### src/rtl/fetch_controller_pkg.sv
// Shared definitions for the instruction fetch controller.
// Holds the FSM state encoding and the default geometry of the program ROM.
// No logic, so no latency or backpressure of its own.
package fetch_controller_pkg;

  localparam int ADDR_W_DEF   = 3;
  localparam int DATA_W_DEF   = 4;
  localparam int PROG_LEN_DEF = 7;

  typedef enum logic [2:0] {
    IDLE = 3'd0,
    REQ  = 3'd1,
    CAPT = 3'd2,
    HOLD = 3'd3,
    HALT = 3'd4
  } fetch_state_t;

endpackage

### src/rtl/fetch_controller_program_counter.sv
// Program counter: load, increment and optional wrap to 0 after the last ROM word.
// Latency: the new PC is visible the cycle after load/incr. Load takes priority over incr.
// Backpressure: none; the caller only pulses load/incr when a fetch is accepted.
// Ports: clock, reset (async, active-high), load + load_addr, incr, pc.
module program_counter
  import fetch_controller_pkg::*;
#(
  parameter int ADDR_W   = ADDR_W_DEF,
  parameter int PROG_LEN = PROG_LEN_DEF,
  parameter int WRAP     = 0
) (
  input  logic              clock,
  input  logic              reset,
  input  logic              load,
  input  logic [ADDR_W-1:0] load_addr,
  input  logic              incr,
  output logic [ADDR_W-1:0] pc
);

  localparam logic [ADDR_W-1:0] LAST = ADDR_W'(PROG_LEN - 1);

  always_ff @(posedge clock or posedge reset) begin
    if (reset) begin
      pc <= '0;
    end else if (load) begin
      pc <= load_addr;
    end else if (incr) begin
      // With wrapping, the word after the last valid address is address 0,
      // not PC+1, so PC never points beyond the program.
      if ((WRAP != 0) && (pc == LAST)) begin
        pc <= '0;
      end else begin
        pc <= pc + 1'b1;
      end
    end
  end

endmodule

### src/rtl/fetch_controller.sv
// Fetch controller: sequences registered-ROM reads and hands each instruction to decode.
// Latency: start -> rom_enable next cycle -> instr_valid 3 cycles after start; 1 instr / 3 cycles max.
// Backpressure: instr/instr_pc held with instr_valid until instr_ready; no new ROM read while held.
// Ports: clock, reset (async, active-high), start, rom_enable/rom_addr/rom_data to the ROM,
//        instr/instr_pc/instr_valid/instr_ready to decode, jump_en/jump_addr, halted.
module fetch_controller
  import fetch_controller_pkg::*;
#(
  parameter int ADDR_W   = ADDR_W_DEF,
  parameter int DATA_W   = DATA_W_DEF,
  parameter int PROG_LEN = PROG_LEN_DEF,
  parameter int WRAP     = 0
) (
  input  logic              clock,
  input  logic              reset,
  input  logic              start,
  output logic              rom_enable,
  output logic [ADDR_W-1:0] rom_addr,
  input  logic [DATA_W-1:0] rom_data,
  output logic [DATA_W-1:0] instr,
  output logic [ADDR_W-1:0] instr_pc,
  output logic              instr_valid,
  input  logic              instr_ready,
  input  logic              jump_en,
  input  logic [ADDR_W-1:0] jump_addr,
  output logic              halted
);

  // One extra bit so PROG_LEN == 2^ADDR_W still compares correctly.
  localparam logic [ADDR_W:0]   LEN  = (ADDR_W + 1)'(PROG_LEN);
  localparam logic [ADDR_W-1:0] LAST = ADDR_W'(PROG_LEN - 1);

  fetch_state_t      state;
  logic [ADDR_W-1:0] pc;
  logic              accept;
  logic              jump_ok;
  logic              at_last;
  logic              restart;
  logic              pc_load;
  logic [ADDR_W-1:0] pc_load_addr;
  logic              pc_incr;

  assign accept  = (state == HOLD) && instr_ready;
  assign jump_ok = ({1'b0, jump_addr} < LEN);
  assign at_last = (pc == LAST);
  assign restart = ((state == IDLE) || (state == HALT)) && start;

  assign pc_load      = restart || (accept && jump_en && jump_ok);
  assign pc_load_addr = (accept && jump_en) ? jump_addr : '0;
  assign pc_incr      = accept && !jump_en && (!at_last || (WRAP != 0));

  // The ROM address is the PC itself; rom_enable qualifies it.
  assign rom_addr = pc;

  program_counter #(
    .ADDR_W  (ADDR_W),
    .PROG_LEN(PROG_LEN),
    .WRAP    (WRAP)
  ) u_pc (
    .clock    (clock),
    .reset    (reset),
    .load     (pc_load),
    .load_addr(pc_load_addr),
    .incr     (pc_incr),
    .pc       (pc)
  );

  // Outputs are registered alongside the state so each reflects the state
  // being entered; rom_enable is high only while in REQ.
  always_ff @(posedge clock or posedge reset) begin
    if (reset) begin
      state       <= IDLE;
      rom_enable  <= 1'b0;
      instr       <= '0;
      instr_pc    <= '0;
      instr_valid <= 1'b0;
      halted      <= 1'b0;
    end else begin
      case (state)
        IDLE, HALT: begin
          if (start) begin
            state      <= REQ;
            rom_enable <= 1'b1;
            halted     <= 1'b0;
          end
        end
        REQ: begin
          state      <= CAPT;
          rom_enable <= 1'b0;
        end
        CAPT: begin
          state       <= HOLD;
          instr       <= rom_data;
          instr_pc    <= pc;
          instr_valid <= 1'b1;
        end
        HOLD: begin
          if (accept) begin
            instr_valid <= 1'b0;
            // An out-of-range jump or running off the end without wrap stops
            // fetching rather than reading past the program.
            if (jump_en ? jump_ok : (!at_last || (WRAP != 0))) begin
              state      <= REQ;
              rom_enable <= 1'b1;
            end else begin
              state  <= HALT;
              halted <= 1'b1;
            end
          end
        end
        default: begin
          state       <= IDLE;
          rom_enable  <= 1'b0;
          instr_valid <= 1'b0;
          halted      <= 1'b0;
        end
      endcase
    end
  end

endmodule

### config.mk
export PLATFORM = ihp-sg13g2
export DESIGN_NAME = fetch_controller
export DESIGN_NICKNAME = d
export VERILOG_FILES = /design/src/rtl/fetch_controller_pkg.sv /design/src/rtl/fetch_controller_program_counter.sv /design/src/rtl/fetch_controller.sv
export SDC_FILE = /design/constraint.sdc
export NUM_CORES = 1
export LEC_CHECK = 0
export BUFFER_PORTS_ARGS = -buffer_cell sg13g2_buf_2
export CAP_MARGIN = 10
export CORE_AREA = 20 20 83 86
export DETAILED_ROUTE_END_ITERATION = 16
export DIE_AREA = 0 0 103 106
export PLACE_DENSITY = 0.68
export SETUP_SLACK_MARGIN = 0.3
export SLEW_MARGIN = 20
export SYNTH_ARGS = -nofsm -noshare
export SYNTH_HDL_FRONTEND = slang
export SYNTH_SLANG_ARGS = --single-unit
### constraint.sdc
create_clock -name clock -period 1.6 [get_ports clock]
set_input_delay 0.32 -clock clock [delete_from_list [all_inputs] [get_ports clock]]
set_output_delay 0.32 -clock clock [all_outputs]
set_load 0.02 [all_outputs]
# Word-level counts from Yosys, hierarchy flattened
# Index checks and enable logic that the tools add are counted.
# word_totals
regBits,16
input_bits,12
output_inout_bits,13
wordCells,58
# classes
addsub,1
magnitude_cmp,1
n_eq_ne,9
mux,18
bitwise_logic,3
n_reduce_logical,19
# op_table
operator,n
$mux 3,6
$pmux 3 s4,1
$pmux 1 s3,3
$mux 1,8
$reduce_and 4->1,2
$eq 3x2->1 const B,2
$eq 3x3->1 const B,2
$logic_and 1x1->1,6
$ne 2x2->1 const B,3
$reduce_and 2->1,2
$reduce_or 2->1,2
$add 3x1->3 const B,1
$eq 3x1->1 const B,1
$logic_not 3->1,1
$lt 3x3->1 const B,1
$not 1->1,3
$reduce_or 3->1,1
$logic_not 1->1,2
$logic_or 1x1->1,2
$ne 2x1->1 const B,1
$reduce_bool 2->1,1

# Longest topological paths before layout
# Gate-level depths: netlist of the first run.
# depth
depth_word,6
mapped_depth,6
ltp_nobuf,5

# By module
# Synthesis of the first run repeated with hierarchy kept, for this count alone.
# unflattened
hier_cells,81
hier_area_um2,1518.6
# modules_own_cells
module,n_inst,cells_per_inst,area_per_inst_um2,seq_area_each_um2
fetch_controller,1,66,1257.3,636.9
program_counter,1,15,261.3,147.0

# Worst setup path before layout of the first run
# Ideal clock, no wire load.
# synth_path
kind,input port to flip-flop
start,input port jump_addr[1]
end,register u_pc.pc[2]
setup_ns,0.124
arrival_ns,0.832
required_ns,1.476
setup_slack_ns,0.644
path_stages,5
n_path_buf,0
cell_sequence,and3_1 a22oi_1 a21oi_2 o21ai_1 o21ai_1
# synth_between
elab_chain_len,4
elab_cells_between_ends,5
cone_classes,order compare (1); mux (1); reduce/logical (3)
# synth_rtl
item,line,source
from (decl),fetch_controller.sv:25,"input logic [ADDR_W-1:0] jump_addr,"
$lt 3x3->1 *,fetch_controller.sv:44,"assign jump_ok = ({1'b0, jump_addr} < LEN);"
$logic_and 1x1->1 *,fetch_controller.sv:48,assign pc_load = restart || (accept && jump_en && jump_ok);
$logic_or 1x1->1 *,fetch_controller.sv:48,
$mux 3 / $reduce_bool 2->1 (equally long branches),n/a,
to (signal assigned),fetch_controller_program_counter.sv:26,pc <= load_addr;
to (signal assigned),fetch_controller_program_counter.sv:33,pc <= pc + 1'b1;
to (decl),fetch_controller_program_counter.sv:17,output logic [ADDR_W-1:0] pc
# Every way passes the cells marked *; elsewhere a longest branch is shown, timed or not.
# A chain may end at the register's enable or synchronous reset.

# Worst setup path after layout of the first run
# layout_path
start,register state[2]
end,register u_pc.pc[2]
# layout_between
elab_chain_len,6
elab_cells_between_ends,14
cone_classes,eq/ne (2); mux (2); reduce/logical (10)
# layout_rtl
item,line,source
from (decl),fetch_controller.sv:33,fetch_state_t state;
from (signal assigned),fetch_controller.sv:72,state <= IDLE;
from (signal assigned),fetch_controller.sv:82,state <= REQ;
from (signal assigned),fetch_controller.sv:88,state <= CAPT;
$eq 3x2->1,fetch_controller.sv:43,assign accept = (state == HOLD) && instr_ready;
$logic_and 1x1->1,fetch_controller.sv:43,
$logic_and 1x1->1,"fetch_controller.sv:48, fetch_controller.sv:49",
$logic_and 1x1->1,fetch_controller.sv:48,
$logic_or 1x1->1,fetch_controller.sv:48,
$mux 3 / $reduce_bool 2->1 (equally long branches),n/a,
# Parallel ways exist; a longest one is shown, timed or not.

==> results of run 1 <==
state kept, by name, summed over array words and instances (netlist names):
name,cells
halted,1
state,3
instr,4
u_pc.pc,3
instr_valid,1
instr_pc,3
rom_enable,1
cell usage after synthesis (all sizes together):
| master | n |
|---|---|
| a21oi | 4 |
| a22oi | 4 |
| and2 | 2 |
| and3 | 1 |
| buf | 1 |
| dfrbpq | 16 |
| inv | 4 |
| mux2 | 7 |
| nand2 | 5 |
| nand2b | 2 |
| nand3 | 3 |
| nand3b | 1 |
| nand4 | 1 |
| nor2 | 8 |
| nor2b | 8 |
| nor3 | 2 |
| nor4 | 1 |
| o21ai | 13 |
| or3 | 1 |
layer usage:
metal	share of wire, %	track usage [%]
Metal2	49	9.24
Metal4	1.1	0
Metal3	49	6.58
Metal5	0	0
kinds of logic (layout without fill, tap and decap cells):
family	after synthesis	count (layout)	share of synthesized area [%]
AO/OA/AOI/OAI	21	21	13.8
AND/OR/NAND/NOR	35	35	22.5
buffers and inverters	5	36	2.09
multiplexers	7	7	8.60
flip-flops	16	16	53.1
power groups by stage:
stage / registers, W / logic, W / clock network, W
after detailed placement: 0.000891 / 0.000588 / 0
after global routing: 0.000900 / 0.000640 / 0.000172
after CTS: 0.000882 / 0.000590 / 0.000155
after floorplan: 0.000951 / 0.000322 / 0
after global placement: 0.000886 / 0.000578 / 0
final: 0.000880 / 0.000577 / 0.000149
stage by stage:
step / hold WS (ns) / setup WS, ns
6_report: 0.303 / 0.572
5_1_grt: 0.309 / 0.486
4_1_cts: 0.306 / 0.575
3_5_place_dp: 0.290 / 0.451
3_3_place_gp: 0.288 / 0.466
2_1_floorplan: 0.278 / 0.644
path summary, 6_finish.rpt:
check,startpoint,endpoint,slack [ns],depth (start not counted)
min in group asynchronous,reset,instr[1],0.43,2
setup reg to reg,state[2],u_pc.pc[2],0.57,5
hold reg to reg,rom_enable,rom_enable,0.30,2
max in group asynchronous,reset,instr_pc[0],0.89,3
hold / removal,rom_enable,rom_enable,0.30,2
setup / recovery,state[2],u_pc.pc[2],0.57,5
cell type report:
class                           count  share of cell area (%)
Clock buffer                        5                    2.59
Inverter                            4                    1.24
Multi-Input combinational cell     63                    37.8
Sequential cell                    16                    44.7
Timing Repair Buffer               27                    13.7
cells in the final DEF, fill, tap and decap left out:
cell type	instances
sg13g2_buf_2	29
sg13g2_dfrbpq_1	16
sg13g2_o21ai_1	13
sg13g2_mux2_1	7
sg13g2_nor2_1	7
sg13g2_nor2b_1	7
sg13g2_nand2_1	5
sg13g2_a22oi_1	4
sg13g2_inv_1	4
sg13g2_a21oi_1	3
sg13g2_nand3_1	3
sg13g2_buf_1	3
sg13g2_and2_1	2
sg13g2_nor3_1	2
sg13g2_nand2b_2	1
sg13g2_nor2_2	1
sg13g2_and3_1	1
sg13g2_nor2b_2	1
sg13g2_a21oi_2	1
sg13g2_nand2b_1	1
sg13g2_or3_1	1
sg13g2_nor4_2	1
sg13g2_nand3b_1	1
sg13g2_nand4_1	1
critical path: stages, from the launching register on:
cell and delay, ns:
sg13g2_dfrbpq_1 0.22, sg13g2_nand2b_2 0.17, sg13g2_nor4_2 0.25, sg13g2_nor2_1 0.09, sg13g2_a22oi_1 0.09, sg13g2_o21ai_1 0.07
==> impl_metrics.sql, run 1 <==
INSERT INTO impl_metrics (metric_group, metric, value, unit) VALUES
('outcome', 'run_status', 'completed', ''),
('drt', 'final_antenna_net_count', '0', ''),
('power_and_ir_drop', 'comb_power_share', '35.9', '%'),
('power_and_ir_drop', 'power.static_leakage', '133', 'nW'),
('clocking', 'cts_hold_buffers', '0', ''),
('yosys', 'post_synth.cell_area_avg', '17.6', 'um^2'),
('die', 'io_pins', '25', ''),
('drt', 'routedLengthmetal2', '1.36', 'mm'),
('die', 'starting_density', '39.1', '%'),
('timing', 'period_share', '64.2', '%'),
('worst_setup_path', 'worst_ep_arrival_time', '1.08', 'ns'),
('clocking', 'cts.clk_slew.worst_paths', '0.05', 'ns'),
('grt', 'grt_start_max_net_pins', '8', ''),
('place', 'dpl.cell_count', '110', ''),
('drt', 'drc', '0', ''),
('yosys', 'synthCells', '84', ''),
('cells_and_area', 'finalNonFillerCells', '115', ''),
('cells_and_area', 'fin_util', '46.4', '%'),
('flow_run', 'maxCapViolCount', '0', ''),
('clocking', 'tritoncts_num_sinks', '16', ''),
('cells_and_area', 'layout-area-overhead-vs-synth', '18.7', '%'),
('drt', 'avgRoutedWirePerCell', '23.9', 'um'),
('power_and_ir_drop', 'p_seq_share', '54.8', '%'),
('timing', 'finalSetupViolations', '0', ''),
('worst_setup_path', 'setup.worst_path.start_class', 'flop', ''),
('cells_and_area', 'layout.filler_cells', '244', ''),
('timing', 'final.setup.tns', '0', 'ns'),
('cells_and_area', 'antenna_cells', '0', ''),
('worst_setup_path', 'critical_path_required', '1.66', 'ns'),
('grt', 'grt_pass1_wl', '4.44', 'mm'),
('power_and_ir_drop', 'power.internal', '0.00112', 'W'),
('worst_setup_path', 'worstSetupPathType', 'flop to flop', ''),
('power_and_ir_drop', 'p_sw', '0.000488', 'W'),
('timing', 'timing.final.crit_period', '1.03', 'ns'),
('grt', 'antenna_found_initial', '0', ''),
('cells_and_area', 'layout-drive-gt1-share', '29.6', '%'),
('power_and_ir_drop', 'switching_share', '30.4', '%'),
('place', 'portBuffers', '24', ''),
('timing', 'setup_repair_after_global_routing_missed_its_margin', 'false', ''),
('die', 'core_region_area', '3770', 'um^2'),
('die', 'dieHeight', '106', 'um'),
('timing', 'max-slew-margin-rel', '90.5', '%'),
('cells_and_area', 'multi_input_comb_area', '662', 'um^2'),
('grt', 'groute.usage.overall', '3.86', '%'),
('clocking', 'postCtsSetupRepairBufs', '0', ''),
('clocking', 'root_cell_of_the_clock_tree', 'sg13g2_buf_2', ''),
('drt', 'drt_pre_antenna_iters', '4', ''),
('clocking', 'tritoncts', 'done', ''),
('yosys', 'syn_area', '1480', 'um^2'),
('timing', 'fin_worst_skew', '0.00936', 'ns'),
('timing', 'maxClockFrequency', '0.973', 'GHz'),
('yosys', 'synth_warnings', '1', ''),
('clocking', 'clk-insertion-delay-late', '0.18', 'ns'),
('clocking', 'clk_path_buf_depth', '2', ''),
('drt', 'routed_wirelength', '2.75', 'mm'),
('cells_and_area', 'design.final.nets', '129', ''),
('drt', 'dr_wl_metal3', '1.36', 'mm'),
('yosys', 'synth.area.top_cells', 'sg13g2_dfrbpq_1, sg13g2_mux2_1, sg13g2_o21ai_1', ''),
('timing', 'hold_violations', '0', ''),
('yosys', 'post-synth-top-area-cell', 'sg13g2_dfrbpq_1', ''),
('worst_setup_path', 'critical_path.endpoint_type', 'flop', ''),
('die', 'tapcell.inserted', '0', ''),
('place', 'detailedPlacementHpwl', '2.22', 'mm'),
('yosys', 'ys_seq_area_share', '53.1', '%'),
('place', 'dpl_cell_area', '1710', 'um^2'),
('drt', 'initial_drc_count', '51', ''),
('place', 'place_congestion', '0.526', ''),
('worst_hold_path', 'holdCritPathClass', 'flop to flop', ''),
('timing', 'final-max-slew-violation-count', '0', ''),
('yosys', 'syn-num-nets', '96', ''),
('power_and_ir_drop', 'power.density_cell_area', '916', 'nW/um^2');
Power figures use the tool's default switching activity.
==> run 2: changes to the inputs <==
==> constraint.sdc (replaced) <==
create_clock -name clock -period 1.1 [get_ports clock]
set_input_delay 0.22 -clock clock [delete_from_list [all_inputs] [get_ports clock]]
set_output_delay 0.22 -clock clock [all_outputs]
set_load 0.02 [all_outputs]
==> run 2 against run 1 <==
Final cell count grew 25%. Design area increased by 21%. Critical path depth rose by 2. Flip-flop and latch count unchanged. Clock-buffer cell count increased by 3. Utilization rose by 10 points. Combinational power is 120% higher. Die area unchanged. Total power is 76% higher. Critical path type unchanged. Clock power up 71%. Register-to-register slack worse by 0.43 ns.
==> impl_metrics.sql, run 2 (synthesis results as in run 1) <==
INSERT INTO impl_metrics (metric_group, metric, value, unit) VALUES
('clocking', 'clk_path_buf_depth', '2', ''),
('cells_and_area', 'antenna_cells', '0', ''),
('power_and_ir_drop', 'irDropWorstVdd', '0.00722', 'V'),
('power_and_ir_drop', 'power.density_cell_area', '1330', 'nW/um^2'),
('worst_hold_path', 'holdCritPathClass', 'input port to flop', ''),
('drt', 'via_count', '845', ''),
('die', 'rows', '16', ''),
('cells_and_area', 'final-seq-area', '795', 'um^2'),
('grt', 'globalRouteOverflowTotal', '0', ''),
('grt', 'grt_start_max_net_pins', '9', ''),
('timing', 'number_of_max_fanout_violations_in_the_final_report', '0', ''),
('worst_setup_path', 'setup.worst_path.start_class', 'flop', ''),
('drt', 'avgRoutedWirePerCell', '23.8', 'um'),
('drt', 'drt-vias-per-instance', '5.87', ''),
('die', 'starting_density', '39.1', '%'),
('clocking', 'clk-insertion-delay-late', '0.19', 'ns'),
('clocking', 'cts_made_buffers', '5', ''),
('place', 'dpl_cell_area', '1720', 'um^2'),
('flow_run', 'maxCapViolCount', '0', ''),
('die', 'core_region_area', '3770', 'um^2'),
('grt', 'grt_pass1_wl', '4.78', 'mm'),
('cells_and_area', 'fin_util', '56.4', '%'),
('power_and_ir_drop', 'p_seq_share', '45.3', '%'),
('cells_and_area', 'multi_input_comb_area', '691', 'um^2'),
('power_and_ir_drop', 'comb_power_share', '45.7', '%'),
('timing', 'timing.final.crit_period', '0.957', 'ns'),
('cells_and_area', 'regMostFlops', 'instr', ''),
('cells_and_area', 'fin_area', '2130', 'um^2'),
('timing', 'max-slew-margin-rel', '90.6', '%'),
('timing', 'setup_repair_after_global_routing_missed_its_margin', 'true', ''),
('cells_and_area', 'layout-drive-gt1-share', '39.6', '%'),
('timing', 'fin_worst_skew', '0.0119', 'ns'),
('cells_and_area', 'design.final.nets', '155', ''),
('grt', 'number_of_global_route_vias_before_repair', '758', ''),
('power_and_ir_drop', 'clockPowerShare', '9.0', '%'),
('worst_setup_path', 'worst_ep_arrival_time', '1.01', 'ns'),
('clocking', 'root_cell_of_the_clock_tree', 'sg13g2_buf_2', ''),
('timing', 'final.setup.tns', '0', 'ns'),
('place', 'place_ws', '0.0621', 'ns'),
('place', 'detailedPlacementHpwl', '2.20', 'mm'),
('drt', 'drt_pre_antenna_iters', '4', ''),
('drt', 'routed_wirelength', '3.42', 'mm'),
('timing', 'finalSetupViolations', '0', ''),
('cells_and_area', 'layout-area-overhead-vs-synth', '44.1', '%'),
('die', 'die_width', '103', 'um'),
('cells_and_area', 'largest_register_ff_count', '4', ''),
('outcome', 'run_status', 'completed', ''),
('worst_setup_path', 'crit_fanout', '6', ''),
('grt', 'antenna_found_initial', '0', ''),
('clocking', 'cts.clk_slew.worst_paths', '0.06', 'ns'),
('clocking', 'tritoncts_num_sinks', '16', ''),
('clocking', 'tritoncts', 'done', ''),
('worst_setup_path', 'critical_path_required', '1.15', 'ns'),
('clocking', 'ctsHtreeMaxLevel', '2', ''),
('die', 'floorplan.die_area', '10900', 'um^2'),
('timing', 'hold_violations', '0', ''),
('power_and_ir_drop', 'switching_share', '30.3', '%'),
('timing', 'setup_ws', '0.143', 'ns'),
('power_and_ir_drop', 'power.internal', '0.00197', 'W'),
('die', 'io_pins', '25', ''),
('cells_and_area', 'layout_commonest_cell', 'sg13g2_buf_2', ''),
('power_and_ir_drop', 'power.static_leakage', '117', 'nW'),
('drt', 'drc', '0', ''),
('drt', 'final_antenna_net_count', '0', ''),
('timing', 'maxClockFrequency', '1.04', 'GHz'),
('worst_setup_path', 'critical_path.endpoint_type', 'flop', ''),
('die', 'tapcell.inserted', '0', ''),
('place', 'portBuffers', '24', ''),
('power_and_ir_drop', 'p_sw', '0.000858', 'W'),
('worst_setup_path', 'worstSetupPathType', 'flop to flop', ''),
('timing', 'final-max-slew-violation-count', '0', ''),
('timing', 'period_share', '87.0', '%'),
('place', 'place_congestion', '0.494', ''),
('cells_and_area', 'commonest_non_fill_non_tap_cells_in_the_layout', 'sg13g2_buf_2, sg13g2_buf_1, sg13g2_o21ai_1, sg13g2_dfrbpq_1', ''),
('drt', 'initial_drc_count', '50', ''),
('die', 'dieHeight', '106', 'um'),
('timing', 'tightestPinTransition', '0.235', 'ns'),
('cells_and_area', 'layout.filler_cells', '212', ''),
('grt', 'groute.usage.overall', '4.09', '%');
-- run 2: critical path, cell delays in order, from the launching register on --
cell             delay, ns
sg13g2_dfrbpq_2       0.22
sg13g2_buf_2          0.09
sg13g2_buf_8          0.08
sg13g2_nor2b_2        0.12
sg13g2_buf_1          0.11
sg13g2_nor2_2         0.04
sg13g2_a22oi_1        0.10
sg13g2_o21ai_1        0.09
-- run 2: layer usage --
metal	part of all wire (%)	vias up	track usage (%)	wire length, um
Metal5	0	-	0	0
Metal1	-	427	-	-
Metal3	40	23	5.79	1350
Metal4	2.7	0	0	92
Metal2	58	395	11.4	1970
-- run 2: layout make-up --
| class | count | share of cell area (%) |
|---|---|---|
| flip-flops and latches | 16 | 37.3 |
| repair buffers | 53 | 25.9 |
| multi-input cells | 63 | 32.5 |
| clock buffers | 8 | 3.15 |
| inverters | 4 | 1.11 |
-- run 2: final timing paths --
kind / from / end / slack, ns / cells past startpoint
min in group asynchronous: reset / u_pc.pc[0] / 0.27 / 2
max: state[0] / u_pc.pc[1] / 0.14 / 7
max in group asynchronous: reset / u_pc.pc[1] / 0.53 / 3
min: rom_data[2] / instr[2] / 0.24 / 2
min reg2reg: instr_pc[1] / instr_pc[1] / 0.32 / 1
max reg2reg: state[0] / u_pc.pc[1] / 0.14 / 7
-- run 2: timing repair --
item	in CTS	in global routing
setup buffers	14	12
hold buffers	0	0
resized for setup	6	15
pin swaps	6	5
endpoints found under the setup margin	13	17
-- run 2: stage by stage --
stage	hold WS, ns	total power (W)	cells
2_1_floorplan	0.258	0.00188	84
3_3_place_gp	0.281	0.00215	110
3_5_place_dp	0.280	0.00216	110
4_1_cts	0.225	0.00257	132
5_1_grt	0.219	0.00297	144
6_report	0.236	0.00283	144
-- run 2: power groups by stage --
| stage | clock (W) | combinational, W | sequential [W] |
|---|---|---|---|
| floorplan | 0 | 0.000483 | 0.00140 |
| global placement | 0 | 0.000847 | 0.00130 |
| detailed placement | 0 | 0.000856 | 0.00131 |
| CTS | 0.000263 | 0.00103 | 0.00128 |
| global route | 0.000285 | 0.00139 | 0.00130 |
| finish | 0.000255 | 0.00129 | 0.00128 |
==> run 3: changes to the inputs <==
==> constraint.sdc (replaced) <==
create_clock -name clock -period 1 [get_ports clock]
set_input_delay 0.2 -clock clock [delete_from_list [all_inputs] [get_ports clock]]
set_output_delay 0.2 -clock clock [all_outputs]
set_load 0.02 [all_outputs]
==> run 3 against run 2 <==
Clock skew increased by 0.0034 ns. Largest power group unchanged. Critical path depth decreased by 1. Combinational power increased by 34%.
==> impl_metrics.sql, run 3 (synthesis results as in run 1) <==
INSERT INTO impl_metrics (metric_group, metric, value, unit) VALUES
('outcome', 'run_status', 'completed', ''),
('cells_and_area', 'largest_register_ff_count', '4', ''),
('drt', 'drt-vias-per-instance', '5.67', ''),
('clocking', 'clk_path_buf_depth', '2', ''),
('drt', 'dr_wl_metal3', '1.50', 'mm'),
('die', 'dieHeight', '106', 'um'),
('die', 'tapcell.inserted', '0', ''),
('timing', 'number_of_max_fanout_violations_in_the_final_report', '0', ''),
('drt', 'avgRoutedWirePerCell', '23.1', 'um'),
('worst_setup_path', 'worstSetupPathType', 'flop to flop', ''),
('cells_and_area', 'finalNonFillerCells', '147', ''),
('die', 'rows', '16', ''),
('die', 'core_region_area', '3770', 'um^2'),
('timing', 'maxClockFrequency', '1.04', 'GHz'),
('cells_and_area', 'commonest_non_fill_non_tap_cells_in_the_layout', 'sg13g2_buf_1, sg13g2_buf_2, sg13g2_dfrbpq_2, sg13g2_o21ai_1, sg13g2_buf_8', ''),
('grt', 'globalRouteOverflowTotal', '0', ''),
('timing', 'fin_worst_skew', '0.0153', 'ns'),
('worst_setup_path', 'setup.worst_path.start_class', 'flop', ''),
('grt', 'grt_pass1_wl', '5.26', 'mm'),
('clocking', 'cts.clk_slew.worst_paths', '0.06', 'ns'),
('timing', 'timing.final.crit_period', '0.963', 'ns'),
('place', 'detailedPlacementHpwl', '2.28', 'mm'),
('drt', 'drc', '0', ''),
('drt', 'final_antenna_net_count', '0', ''),
('worst_hold_path', 'hold_path_startpoint', 'rom_data[0]', ''),
('clocking', 'tritoncts', 'done', ''),
('drt', 'via_count', '833', ''),
('worst_hold_path', 'holdCritPathClass', 'input port to flop', ''),
('worst_setup_path', 'critical_path.endpoint_type', 'flop', ''),
('power_and_ir_drop', 'irDropWorstVdd', '0.00391', 'V'),
('clocking', 'clk-insertion-delay-late', '0.19', 'ns'),
('cells_and_area', 'regMostFlops', 'instr', ''),
('timing', 'final-max-slew-violation-count', '0', ''),
('power_and_ir_drop', 'power.density_cell_area', '1470', 'nW/um^2'),
('cells_and_area', 'layout_commonest_cell', 'sg13g2_buf_1', ''),
('power_and_ir_drop', 'finalPower', '0.00348', 'W'),
('worst_setup_path', 'worst_ep_arrival_time', '1.04', 'ns'),
('cells_and_area', 'fin_util', '62.6', '%'),
('grt', 'antenna_found_initial', '0', ''),
('die', 'die_width', '103', 'um'),
('worst_setup_path', 'setup.reg_to_reg.worst_slack', '0.04', 'ns'),
('die', 'starting_density', '39.1', '%'),
('worst_hold_path', 'min_to', 'instr[0]', ''),
('place', 'place_congestion', '0.522', ''),
('worst_setup_path', 'startpoint_of_the_lowest_slack_register_to_register_path', 'state[2]', ''),
('worst_setup_path', 'worstReg2RegEnd', 'u_pc.pc[2]', ''),
('timing', 'finalSetupViolations', '0', ''),
('worst_hold_path', 'cell_depth_of_the_worst_min_delay_path', '2', ''),
('timing', 'final.setup.tns', '0', 'ns'),
('place', 'portBuffers', '24', ''),
('drt', 'routedLengthmetal2', '1.85', 'mm'),
('drt', 'drt_pre_antenna_iters', '4', ''),
('grt', 'groute.usage.overall', '4.51', '%'),
('clocking', 'cts_hold_buffers', '0', ''),
('worst_setup_path', 'crit_fanout', '5', ''),
('die', 'io_pins', '25', ''),
('drt', 'routed_wirelength', '3.40', 'mm'),
('cells_and_area', 'design.final.nets', '158', ''),
('timing', 'tightestPinTransition', '0.193', 'ns'),
('power_and_ir_drop', 'power.static_leakage', '110', 'nW'),
('place', 'dpl.cell_count', '115', ''),
('cells_and_area', 'layout-area-overhead-vs-synth', '60.0', '%'),
('clocking', 'cts_made_buffers', '5', ''),
('timing', 'setup_repair_after_global_routing_missed_its_margin', 'true', ''),
('timing', 'period_share', '96.3', '%'),
('cells_and_area', 'layout-drive-gt1-share', '44.9', '%'),
('timing', 'max-slew-margin-rel', '92.3', '%'),
('worst_setup_path', 'reg2reg_depth', '6', ''),
('flow_run', 'maxCapViolCount', '0', ''),
('worst_setup_path', 'critical_path_required', '1.07', 'ns'),
('drt', 'initial_drc_count', '41', ''),
('timing', 'hold_violations', '0', ''),
('clocking', 'root_cell_of_the_clock_tree', 'sg13g2_buf_2', ''),
('die', 'floorplan.die_area', '10900', 'um^2'),
('clocking', 'tritoncts_num_sinks', '16', ''),
('grt', 'number_of_global_route_vias_before_repair', '816', ''),
('drt', 'routed-wl-metal4', '52', 'um'),
('grt', 'grt_start_max_net_pins', '9', ''),
('clocking', 'ctsHtreeMaxLevel', '2', ''),
('cells_and_area', 'antenna_cells', '0', '');
## run 3: changes by cell type in the layout (fill, tap and decap cells not counted), sizes merged
cell,previous run,this run
buf,61,64
## run 3: power by group
group / internal [W] / total (W) / switching [W]
logic: 0.00106 / 0.00173 / 0.000677
clock network: 0.000133 / 0.000292 / 0.000159
registers: 0.00131 / 0.00146 / 0.000146
## run 3: critical path, stage by stage, from the launching register on
cell and delay (ns):
sg13g2_dfrbpq_2 0.20, sg13g2_nand2b_2 0.14, sg13g2_nor4_2 0.12, sg13g2_buf_2 0.15, sg13g2_nor2_2 0.05, sg13g2_a22oi_1 0.11
sg13g2_o21ai_1 0.09
## run 3: metal layers
layer,vias up,global-route usage (%),share of wire (%)
Metal3,16,7.04,44
Metal5,-,0,0
Metal1,439,-,-
Metal4,0,0,1.5
Metal2,378,11.7,54
## run 3: layout make-up
| cell class | instances | area, um^2 |
|---|---|---|
| Fill cell | 199 | 1410 |
| Sequential cell | 16 | 809 |
| Timing Repair Buffer | 56 | 769 |
| Multi-Input combinational cell | 63 | 693 |
| Clock buffer | 8 | 67.1 |
| Inverter | 4 | 23.6 |
## run 3: how the worst max path moves through the flow
stage / startpoint / endpoint / slack (ns) / cells past startpoint
after floorplan: state[2] / u_pc.pc[1] / 0.16 / 5
final: state[2] / u_pc.pc[2] / 0.04 / 6
after CTS: state[2] / u_pc.pc[1] / 0.09 / 6
after detailed placement: jump_addr[1] / u_pc.pc[1] / -0.0005 / 6
after global routing: state[2] / u_pc.pc[2] / -0.01 / 6
after global placement: jump_addr[1] / u_pc.pc[2] / 0.007 / 6
## run 3: metrics by stage
stage | hold WS (ns) | setup slack (ns) | area, um^2
detailed placement | 0.298 | -0.000484 | 1760
finish | 0.202 | 0.0369 | 2360
global route | 0.188 | -0.0129 | 2360
global placement | 0.287 | 0.00722 | 1760
floorplan | 0.258 | 0.156 | 1490
CTS | 0.199 | 0.0947 | 2120
## run 3: what timing repair did
action / CTS / global route
resized for setup: 24 / 18
endpoints found under the setup margin: 23 / 28
pin swaps: 9 / 12
setup buffers: 15 / 9
